**config.mk**
```make
export PLATFORM = asap7
export DESIGN_NAME = centroid_tracker
export DESIGN_NICKNAME = d
export VERILOG_FILES = /design/src/rtl/centroid_pkg.sv /design/src/rtl/centroid_div.sv /design/src/rtl/centroid_tracker.sv
export SDC_FILE = /design/constraint.sdc
export NUM_CORES = 1
export LEC_CHECK = 0
export ABC_AREA = 1
export ABC_CLOCK_PERIOD_IN_PS = 970
export BUFFER_PORTS_ARGS = -buffer_cell BUFx2_ASAP7_75t_R
export CORE_MARGIN = 2
export CORE_UTILIZATION = 31
export CORNER = BC
export DETAILED_ROUTE_END_ITERATION = 8
export GPL_TIMING_DRIVEN = 0
export PLACE_DENSITY = 0.58
export SLEW_MARGIN = 25
export SYNTH_ARGS = -nofsm -noshare
export SYNTH_HDL_FRONTEND = slang
export SYNTH_SLANG_ARGS = --single-unit
```
**constraint.sdc**
```tcl
# times in ps, capacitances in fF
create_clock -name clk -period 970 [get_ports clk]
set_clock_uncertainty 5 [all_clocks]
set_input_delay 97 -clock clk [delete_from_list [all_inputs] [get_ports clk]]
set_output_delay 97 -clock clk [all_outputs]
set_load 10 [all_outputs]
```
**src/rtl/centroid_pkg.sv**
```systemverilog
// Shared geometry, datapath widths, FSM encoding and the coordinate clamp
// used by the centroid tracker and its divider.
package centroid_pkg;

  localparam int IMG_W_DEF = 1280;
  localparam int IMG_H_DEF = 720;
  localparam int COORD_W   = 11;
  localparam int SUM_W     = 32;
  localparam int CNT_W     = 20;

  typedef enum logic [1:0] {
    ACCUM  = 2'd0,
    DIV    = 2'd1,
    UPDATE = 2'd2
  } state_e;

  // Saturate a quotient to the last valid coordinate of the image
  function automatic logic [COORD_W-1:0] clamp_coord(input logic [SUM_W-1:0] q,
                                                     input int unsigned      lim);
    logic [SUM_W-1:0] lim_w;
    lim_w = SUM_W'(lim);
    return (q > lim_w) ? lim_w[COORD_W-1:0] : q[COORD_W-1:0];
  endfunction

endpackage

```
**src/rtl/centroid_div.sv**
```systemverilog
// 32-step restoring divider. Dividend and divisor are read every iteration,
// so the caller must hold them stable from start until done.
module centroid_div
  import centroid_pkg::*;
(
  input  logic             clk,
  input  logic             rst_n,
  input  logic             start,
  input  logic [SUM_W-1:0] dividend,
  input  logic [CNT_W-1:0] divisor,
  output logic [SUM_W-1:0] quotient,
  output logic             done
);

  localparam logic [4:0] MSB = 5'(SUM_W - 1);

  logic             run_q, run_d;
  logic [4:0]       step_q, step_d;
  logic [CNT_W-1:0] rem_q, rem_d;
  logic [SUM_W-1:0] quo_q, quo_d;
  logic             done_q, done_d;
  logic [CNT_W:0]   trial;
  logic [CNT_W:0]   diff;

  always_comb begin
    run_d  = run_q;
    step_d = step_q;
    rem_d  = rem_q;
    quo_d  = quo_q;
    done_d = 1'b0;
    trial  = {rem_q, dividend[MSB - step_q]};
    diff   = trial - {1'b0, divisor};
    if (start) begin
      run_d  = 1'b1;
      step_d = '0;
      rem_d  = '0;
      quo_d  = '0;
    end else if (run_q) begin
      // Remainder stays below the divisor, so the restored value fits CNT_W bits
      if (trial >= {1'b0, divisor}) begin
        rem_d = diff[CNT_W-1:0];
        quo_d = {quo_q[SUM_W-2:0], 1'b1};
      end else begin
        rem_d = trial[CNT_W-1:0];
        quo_d = {quo_q[SUM_W-2:0], 1'b0};
      end
      step_d = step_q + 5'd1;
      if (step_q == MSB) begin
        run_d  = 1'b0;
        done_d = 1'b1;
      end
    end
  end

  always_ff @(posedge clk or negedge rst_n) begin
    if (!rst_n) begin
      run_q  <= 1'b0;
      step_q <= '0;
      rem_q  <= '0;
      quo_q  <= '0;
      done_q <= 1'b0;
    end else begin
      run_q  <= run_d;
      step_q <= step_d;
      rem_q  <= rem_d;
      quo_q  <= quo_d;
      done_q <= done_d;
    end
  end

  assign quotient = quo_q;
  assign done     = done_q;

endmodule

```
**src/rtl/centroid_tracker.sv**
```systemverilog
// Accumulates masked pixel coordinates per frame and, at each frame end,
// divides the sums by the pixel count to publish the object centroid.
module centroid_tracker
  import centroid_pkg::*;
#(
  parameter int IMG_W = IMG_W_DEF,
  parameter int IMG_H = IMG_H_DEF
) (
  input  logic               clk,
  input  logic               rst_n,
  input  logic               de,
  input  logic               hsync,
  input  logic               vsync,
  input  logic               mask_in,
  output logic [COORD_W-1:0] x_center,
  output logic [COORD_W-1:0] y_center,
  output logic               center_valid,
  output logic               busy
);

  state_e             state_q, state_d;
  logic [COORD_W-1:0] x_pos_q, x_pos_d, y_pos_q, y_pos_d;
  logic [SUM_W-1:0]   sum_x_q, sum_x_d, sum_y_q, sum_y_d;
  logic [CNT_W-1:0]   count_q, count_d;
  logic [SUM_W-1:0]   snap_x_q, snap_x_d, snap_y_q, snap_y_d;
  logic [CNT_W-1:0]   snap_n_q, snap_n_d;
  logic               vs_q, vs_prev_q;
  logic [COORD_W-1:0] x_center_q, x_center_d, y_center_q, y_center_d;
  logic               center_valid_q, center_valid_d;
  logic               frame_end, pix_hit, launch;
  logic [SUM_W-1:0]   quo_x, quo_y;
  logic               done_x, done_y;
  logic               unused_hsync;

  assign unused_hsync = hsync;
  assign frame_end    = vs_q & ~vs_prev_q;
  assign pix_hit      = ~vsync & de & mask_in;
  assign launch       = frame_end && (state_q == ACCUM) && (count_q != '0);

  always_comb begin
    x_pos_d = x_pos_q;
    y_pos_d = y_pos_q;
    if (vsync) begin
      x_pos_d = '0;
      y_pos_d = '0;
    end else if (de) begin
      if (x_pos_q == COORD_W'(IMG_W - 1)) begin
        x_pos_d = '0;
        y_pos_d = (y_pos_q == COORD_W'(IMG_H - 1)) ? '0 : y_pos_q + COORD_W'(1);
      end else begin
        x_pos_d = x_pos_q + COORD_W'(1);
      end
    end
  end

  // Accumulators clear on every frame end, even when the frame is dropped
  always_comb begin
    sum_x_d = sum_x_q;
    sum_y_d = sum_y_q;
    count_d = count_q;
    if (frame_end) begin
      sum_x_d = '0;
      sum_y_d = '0;
      count_d = '0;
    end else if (pix_hit) begin
      sum_x_d = sum_x_q + SUM_W'(x_pos_q);
      sum_y_d = sum_y_q + SUM_W'(y_pos_q);
      count_d = count_q + CNT_W'(1);
    end
  end

  always_comb begin
    state_d        = state_q;
    snap_x_d       = snap_x_q;
    snap_y_d       = snap_y_q;
    snap_n_d       = snap_n_q;
    x_center_d     = x_center_q;
    y_center_d     = y_center_q;
    center_valid_d = 1'b0;
    case (state_q)
      ACCUM: begin
        if (launch) begin
          state_d  = DIV;
          snap_x_d = sum_x_q;
          snap_y_d = sum_y_q;
          snap_n_d = count_q;
        end
      end
      DIV: begin
        if (done_x && done_y) begin
          state_d        = UPDATE;
          x_center_d     = clamp_coord(quo_x, IMG_W - 1);
          y_center_d     = clamp_coord(quo_y, IMG_H - 1);
          center_valid_d = 1'b1;
        end
      end
      UPDATE:  state_d = ACCUM;
      default: state_d = ACCUM;
    endcase
  end

  always_ff @(posedge clk or negedge rst_n) begin
    if (!rst_n) begin
      state_q        <= ACCUM;
      x_pos_q        <= '0;
      y_pos_q        <= '0;
      sum_x_q        <= '0;
      sum_y_q        <= '0;
      count_q        <= '0;
      snap_x_q       <= '0;
      snap_y_q       <= '0;
      snap_n_q       <= '0;
      vs_q           <= 1'b0;
      vs_prev_q      <= 1'b0;
      x_center_q     <= '0;
      y_center_q     <= '0;
      center_valid_q <= 1'b0;
    end else begin
      state_q        <= state_d;
      x_pos_q        <= x_pos_d;
      y_pos_q        <= y_pos_d;
      sum_x_q        <= sum_x_d;
      sum_y_q        <= sum_y_d;
      count_q        <= count_d;
      snap_x_q       <= snap_x_d;
      snap_y_q       <= snap_y_d;
      snap_n_q       <= snap_n_d;
      vs_q           <= vsync;
      vs_prev_q      <= vs_q;
      x_center_q     <= x_center_d;
      y_center_q     <= y_center_d;
      center_valid_q <= center_valid_d;
    end
  end

  centroid_div u_div_x (
    .clk      (clk),
    .rst_n    (rst_n),
    .start    (launch),
    .dividend (snap_x_q),
    .divisor  (snap_n_q),
    .quotient (quo_x),
    .done     (done_x)
  );

  centroid_div u_div_y (
    .clk      (clk),
    .rst_n    (rst_n),
    .start    (launch),
    .dividend (snap_y_q),
    .divisor  (snap_n_q),
    .quotient (quo_y),
    .done     (done_y)
  );

  assign x_center     = x_center_q;
  assign y_center     = y_center_q;
  assign center_valid = center_valid_q;
  assign busy         = (state_q == DIV);

endmodule

```
---- Word level (Yosys, flattened, before mapping) ----
Index checks and enable logic that the tools add are counted.
word-level totals
  bits of input ports ..................... 6
  register bits ........................... 335
  output and inout bits ................... 24
operators by class
  $add $sub $neg .......................... 11
  reductions and logical operators ........ 14
  equality and inequality tests ........... 7
  bitwise gates (word level) .............. 5
  muxes and demuxes ....................... 52
  order comparisons ....................... 6
operators with widths
  cell                     number
  $mux W32                 8
  $mux W20                 8
  $mux W11                 9
  $add A32 B11 Y32         2
  $ge A21 B20 Y1           2
  $sub A20 B20 Y20         2
  $gt A32 B10 Y1 const B   1
  $gt A32 B11 Y1 const B   1
  $add A11 B1 Y11 const B  2
  $add A20 B1 Y20 const B  1
  $mux W5                  4
  $reduce_bool A20 Y1      1
  $mux W1                  18
  $lt A5 B6 Y1 const B     2
  $eq A11 B10 Y1 const B   1
  $eq A11 B11 Y1 const B   1
  $add A5 B1 Y5 const B    2
  $bmux W1 S5              2
  $eq A5 B5 Y1 const B     2
  $reduce_bool A2 Y1       5
  $sub A5 B5 Y5 const A    2
  $reduce_and A2 Y1        4
  $mux W2                  2
  $pmux W2 S2              1
  other kinds (7)          12

---- Logic depth before layout (Yosys ltp) ----
  depth after elaboration ................. 7
  gate-level depth with buffers ........... 20
  gate-level depth less buffers ........... 19

---- By module ----
A second synthesis with hierarchy kept.
unflattened totals
  cell total of the unflattened synthesis .. 2,421
  area, all modules ....................... 321.431 um2
by module, submodules not included
  module            times used  area each (um2)  seq. area each (um2)  cells an instance
  centroid_tracker  1           194.235          81.881                1,459
  centroid_div      2           63.598           22.366                481

---- Worst setup path after synthesis ----
Ideal clock, no wire load.
  path type ............................... register to register
  from .................................... reg u_div_y.step_q[0]
  to ...................................... reg u_div_y.rem_q[18]
  data required time ...................... 949.2 ps
  library setup time ...................... 15.8 ps
  path buffers ............................ 1
  arrival time ............................ 342.6 ps
  clock period less this slack ............ 363.4 ps
  setup slack ............................. 606.6 ps
  stages on the path, launching flop included .. 20
  cells stage by stage .................... DFFASRHQNx1 BUFx6f NAND2x1 OAI21x1 NOR2x2 AND2x2 OAI21x1 NOR2x1 OAI21x1 FAx1 NOR2x1 OA21x2 AO221x1 NAND2x1 NOR2x1 NOR2x1 OAI21x1 XNOR2x2 NOR2x1 OAI22x1
on the way
  word-level cells in the longest chain between the ends .. 7
  elaborated cells between the ends (all ways) .. 8
  classes of those cells .................. 2 x add/sub; 1 x order compare; 5 x mux
RTL lines
  element                                                    RTL line                                RTL
  from (decl)                                                centroid_div.sv:18                      logic [4:0] step_q, step_d;
  from (signal assigned)                                     centroid_div.sv:64                      step_q <= step_d;
  $sub A5 B5 Y5 *                                            centroid_div.sv:31                      trial = {rem_q, dividend[MSB - step_q]};
  $bmux W1 S5 *                                              centroid_div.sv:31
  $mux W1 (not written as such) *                            centroid_div.sv:31
  $sub A20 B20 Y20 / $ge A21 B20 Y1 (equally long branches)  centroid_div.sv:32, centroid_div.sv:40
  $mux W20 *                                                 centroid_div.sv:40                      if (trial >= {1'b0, divisor}) begin
  $mux W20 *                                                 centroid_div.sv:38                      end else if (run_q) begin
  $mux W20 *                                                 centroid_div.sv:33                      if (start) begin
  to (signal assigned)                                       centroid_div.sv:65                      rem_q <= rem_d;
  to (decl)                                                  centroid_div.sv:19                      logic [CNT_W-1:0] rem_q, rem_d;
Every way passes the cells marked *; elsewhere a longest branch is shown, timed or not. The select of a mux whose other input is x is not followed.
A chain may end at the register's enable or synchronous reset.

---- Worst setup path after layout ----
Ends and elaborated chain as after synthesis.

==> flow_summary.html <==
<table>
<tr><th>Metric</th><th>Value</th></tr>
<tr><th colspan="2">Synthesis</th></tr>
<tr><td>Count of distinct cell types in the synthesized netlist</td><td>43</td></tr>
<tr><td>Synthesized instance count</td><td>2143</td></tr>
<tr><td>Library cell occupying the most area in the post-synthesis netlist</td><td>DFFASRHQNx1_ASAP7_75t_R</td></tr>
<tr><td>List of most frequent post-synthesis cells</td><td>DFFASRHQNx1_ASAP7_75t_R, INVx1_ASAP7_75t_R, AO21x1_ASAP7_75t_R, NOR2x1_ASAP7_75t_R, AND3x1_ASAP7_75t_R</td></tr>
<tr><td>Share of flip-flops with an asynchronous set or reset</td><td>1.00</td></tr>
<tr><td>Number of warnings reported in the yosys synthesis log</td><td>1</td></tr>
<tr><td>Proportion of synthesized chip area in sequential cells</td><td>0.430</td></tr>
<tr><td>Top_reg_cell synth</td><td>DFFASRHQNx1_ASAP7_75t_R</td></tr>
<tr><td>Area share of the largest cell type after synthesis</td><td>0.430</td></tr>
<tr><td>Mean cell area of the mapped netlist</td><td>0.137 µm²</td></tr>
<tr><td>Most instantiated library cell after synthesis</td><td>DFFASRHQNx1_ASAP7_75t_R</td></tr>
<tr><td>Number of storage elements in the synthesis netlist</td><td>334</td></tr>
<tr><td>Synth area leaders</td><td>DFFASRHQNx1_ASAP7_75t_R, AO21x1_ASAP7_75t_R, NOR2x1_ASAP7_75t_R</td></tr>
<tr><td>Netlist area before placement</td><td>294 µm²</td></tr>
<tr><th colspan="2">Floorplanning</th></tr>
<tr><td>Core Box Area</td><td>937 µm²</td></tr>
<tr><td>Area of the die</td><td>1210 µm²</td></tr>
<tr><td>Width of the die</td><td>34.8 µm</td></tr>
<tr><td>Effective utilization at floorplan</td><td>0.314</td></tr>
<tr><td>Count of boundary I/O pins</td><td>30</td></tr>
<tr><td>Placement Rows</td><td>113</td></tr>
<tr><td>Height of the die</td><td>34.8 µm</td></tr>
<tr><th colspan="2">Routing</th></tr>
<tr><td>Vias per cell</td><td>7.08</td></tr>
<tr><td>Number of design-rule violations left by the first detailed-router iteration</td><td>455</td></tr>
<tr><td>Number of vias after detailed routing</td><td>20.0k</td></tr>
<tr><td>Routed length per instance</td><td>2.31 µm</td></tr>
<tr><td>First-pass detailed-route iteration total</td><td>4</td></tr>
<tr><td>Remaining antenna violation count</td><td>0</td></tr>
<tr><td>Total wirelength of the detailed-routed design</td><td>6.53 mm</td></tr>
<tr><td>Drt drc</td><td>0</td></tr>
<tr><th colspan="2">Cells and area</th></tr>
<tr><td>Final net count</td><td>2540</td></tr>
<tr><td>Fill cell total of the finished layout</td><td>4415</td></tr>
<tr><td>Final standard cell count with taps included and fillers excluded</td><td>2826</td></tr>
<tr><td>Proportion of layout cells with a drive suffix above 1</td><td>0.169</td></tr>
<tr><td>Final Util</td><td>0.351</td></tr>
<tr><td># diodes</td><td>0</td></tr>
<tr><td>Area growth from synthesis to layout</td><td>11.8%</td></tr>
<tr><th colspan="2">Place</th></tr>
<tr><td>Final HPWL from detailed placement</td><td>5.00 mm</td></tr>
<tr><td>Cell count after placement</td><td>2790</td></tr>
<tr><td>Number of buffer cells added on primary ports</td><td>27</td></tr>
<tr><td>Weighted congestion at the end of routability-driven global placement</td><td>0.555</td></tr>
<tr><th colspan="2">Global routing</th></tr>
<tr><td>Remaining Overflow, GRT</td><td>0</td></tr>
<tr><td>Vias in the first global route</td><td>18.6k</td></tr>
<tr><td>Overall track demand over capacity in global routing</td><td>0.0628</td></tr>
<tr><td>Wire length of the first global-routing pass</td><td>10.1 mm</td></tr>
<tr><td>Maximum number of pins on one net before global-route repair</td><td>91</td></tr>
<tr><th colspan="2">Run</th></tr>
<tr><td>Max capacitance violation total</td><td>0</td></tr>
<tr><th colspan="2">CTS</th></tr>
<tr><td>CTS buffer count</td><td>20</td></tr>
<tr><td>Number of gates resized after CTS</td><td>0</td></tr>
<tr><td>Clock root buffer master</td><td>BUFx8_ASAP7_75t_R</td></tr>
<tr><td>Quantity of hold-fixing buffers added after cts</td><td>0</td></tr>
<tr><td>TritonCTS clock tree</td><td>built</td></tr>
<tr><td>Total number of H-tree levels</td><td>1</td></tr>
<tr><td>Worst skew pair latency</td><td>72 ps</td></tr>
<tr><td>Setup fix buffers added after clock tree synthesis</td><td>0</td></tr>
<tr><td># clock sinks</td><td>334</td></tr>
<tr><td>Clock Path Buffers</td><td>3</td></tr>
<tr><td>Reg clk slew, reported paths</td><td>14 ps</td></tr>
<tr><th colspan="2">Min path</th></tr>
<tr><td>Type of the tightest min-delay check</td><td>input pin to flip-flop</td></tr>
<tr><td>Number of cells on the worst hold path</td><td>1</td></tr>
<tr><td>Worst Hold End</td><td>vs_q</td></tr>
<tr><td>Launch instance of the worst min-delay path</td><td>vsync</td></tr>
<tr><th colspan="2">Timing</th></tr>
<tr><td>Final TNS setup</td><td>0 ps</td></tr>
<tr><td>Max frequency</td><td>2450 MHz</td></tr>
<tr><td>RSZ-0062 raised after global routing</td><td>false</td></tr>
<tr><td>Final-report setup violation count</td><td>0</td></tr>
<tr><td>Final hold viol count</td><td>0</td></tr>
<tr><td>Period minus WS final</td><td>409 ps</td></tr>
<tr><td>Tightest Pin Transition</td><td>205 ps</td></tr>
<tr><td>Worst slew margin</td><td>0.359</td></tr>
<tr><td>Final Max Slew Viols</td><td>0</td></tr>
<tr><td>Fin crit share</td><td>0.421</td></tr>
<tr><th colspan="2">Setup path</th></tr>
<tr><td>Nature of the critical path startpoint</td><td>flip-flop</td></tr>
<tr><td>Register-to-Register Setup Slack</td><td>561 ps</td></tr>
<tr><td>Timing startpoint of the critical path</td><td>u_div_y.step_q[0]</td></tr>
<tr><td>Arr. time, crit path</td><td>457 ps</td></tr>
<tr><td>Startpoint of the lowest-slack register-to-register path</td><td>u_div_y.step_q[0]</td></tr>
<tr><td>Critical Path Fanout Max</td><td>10</td></tr>
<tr><td>R2r endpoint</td><td>u_div_y.rem_q[18]</td></tr>
<tr><td>Endpoint kind of the worst setup timing path</td><td>flip-flop</td></tr>
<tr><td>Count of cells along the worst register-to-register path</td><td>19</td></tr>
<tr><td>Worst endpoint required time</td><td>1019 ps</td></tr>
<tr><td>Type of the worst setup path</td><td>flip-flop to flip-flop</td></tr>
<tr><th colspan="2">Power</th></tr>
<tr><td>Leak Pwr</td><td>157 nW</td></tr>
<tr><td>Pwr/cell area</td><td>7100 nW/µm²</td></tr>
<tr><td>Worst-case vdd ir drop</td><td>0.00302 V</td></tr>
<tr><td>Power after layout</td><td>2.34 mW</td></tr>
<tr><th colspan="2">Outcome</th></tr>
<tr><td>Run status</td><td>completed</td></tr>
</table>
-- final cells by class --
| class | instances | area [µm²] | share of cell area |
|---|---|---|---|
| plain buffers | 88 | 7.38 | 0.0224 |
| clock buffers | 26 | 7.41 | 0.0225 |
| clock inverters | 10 | 1.14 | 0.00346 |
| inverters | 331 | 14.7 | 0.0447 |
| multi-input cells | 1388 | 146 | 0.442 |
| flip-flops and latches | 334 | 127 | 0.385 |
| well taps | 283 | 8.25 | 0.0251 |
| tie cells | 335 | 14.7 | 0.0445 |
| repair buffers | 31 | 3.35 | 0.0102 |
-- registers in the layout, summed over array words and instances, names as in the netlist, 2 cells and up --
register          flops
snap_x_q             32
snap_y_q             32
sum_x_q              32
sum_y_q              32
u_div_x.quotient     32
u_div_y.quotient     32
count_q              20
snap_n_q             20
u_div_x.rem_q        20
u_div_y.rem_q        20
x_center             11
x_pos_q              11
y_pos_q              11
y_center             10
u_div_x.step_q        5
u_div_y.step_q        5
state_q               2
-- per-layer routing --
layer / track usage / wire length [µm]
M2: 0.151 / 2680
M3: 0.136 / 3380
M4: 0.00880 / 389
M5: 0.00653 / 85
M6: 0 / 0
M7: 0 / 0
-- power breakdown --
part | internal (mW) | switching [mW] | leakage, nW | total, mW
Combinational | 0.558 | 0.725 | 114 | 1.28
Sequential | 0.519 | 0.110 | 34.8 | 0.629
Clock | 0.223 | 0.200 | 8.15 | 0.424
-- cell families (layout without fill, tap and decap cells) --
family / count (synthesis) / in the layout / synth area share
XOR/XNOR: 83 / 83 / 0.0452
AO/OA/AOI/OAI: 622 / 622 / 0.236
adder cells (fa/ha/maj): 12 / 12 / 0.00659
AND/OR/NAND/NOR: 671 / 671 / 0.207
flip-flops: 334 / 334 / 0.430
buffers and inverters: 419 / 486 / 0.0750
other: 2 / 335 / 0.000297
-- worst max-delay path: stages (launching register included) --
cell	delay [ps]
DFFASRHQNx1_ASAP7_75t_R	59
BUFx6f_ASAP7_75t_R	24
NAND2x1_ASAP7_75t_R	29
OAI21x1_ASAP7_75t_R	15
NOR2x2_ASAP7_75t_R	10
AND2x2_ASAP7_75t_R	16
OAI21x1_ASAP7_75t_R	8
NOR2x1_ASAP7_75t_R	14
OAI21x1_ASAP7_75t_R	14
FAx1_ASAP7_75t_R	26
NOR2x1_ASAP7_75t_R	18
OA21x2_ASAP7_75t_R	23
AO221x1_ASAP7_75t_R	30
NAND2x1_ASAP7_75t_R	18
NOR2x1_ASAP7_75t_R	11
NOR2x1_ASAP7_75t_R	13
OAI21x1_ASAP7_75t_R	10
XNOR2x2_ASAP7_75t_R	22
NOR2x1_ASAP7_75t_R	8
OAI22x1_ASAP7_75t_R	9
-- worst max path at each step --
stage,slack [ps],to,depth (start not counted)
finish,561,u_div_y.rem_q[18],19
global route,544,u_div_y.rem_q[18],19
CTS,563,u_div_y.rem_q[18],19
detailed placement,570,u_div_y.rem_q[18],19
global placement,398,sum_x_q[8],1
floorplan,607,u_div_y.rem_q[18],19
-- placed cells by master, fill, tap and decap left out, drive strengths merged, types with 45 or more instances in the layout --
cell / netlist / routed
AND2: 112 / 112
AND3: 150 / 150
AO21: 243 / 243
AO22: 51 / 51
AOI21: 77 / 77
BUF: 88 / 145
DFFASRHQN: 334 / 334
INV: 331 / 340
NAND2: 132 / 132
NOR2: 213 / 213
OAI21: 88 / 88
OAI22: 61 / 61
TIEHI: 1 / 334
XNOR2: 45 / 45
-- metrics by stage --
step	area [µm²]	hold slack [ps]	worst slack, ps
floorplan	309	29.0	607
global placement	319	31.2	398
detailed placement	320	31.0	570
CTS	329	15.7	563
global route	329	15.4	544
finish	329	20.9	561
No activity file was read; power rests on OpenSTA's default activity.
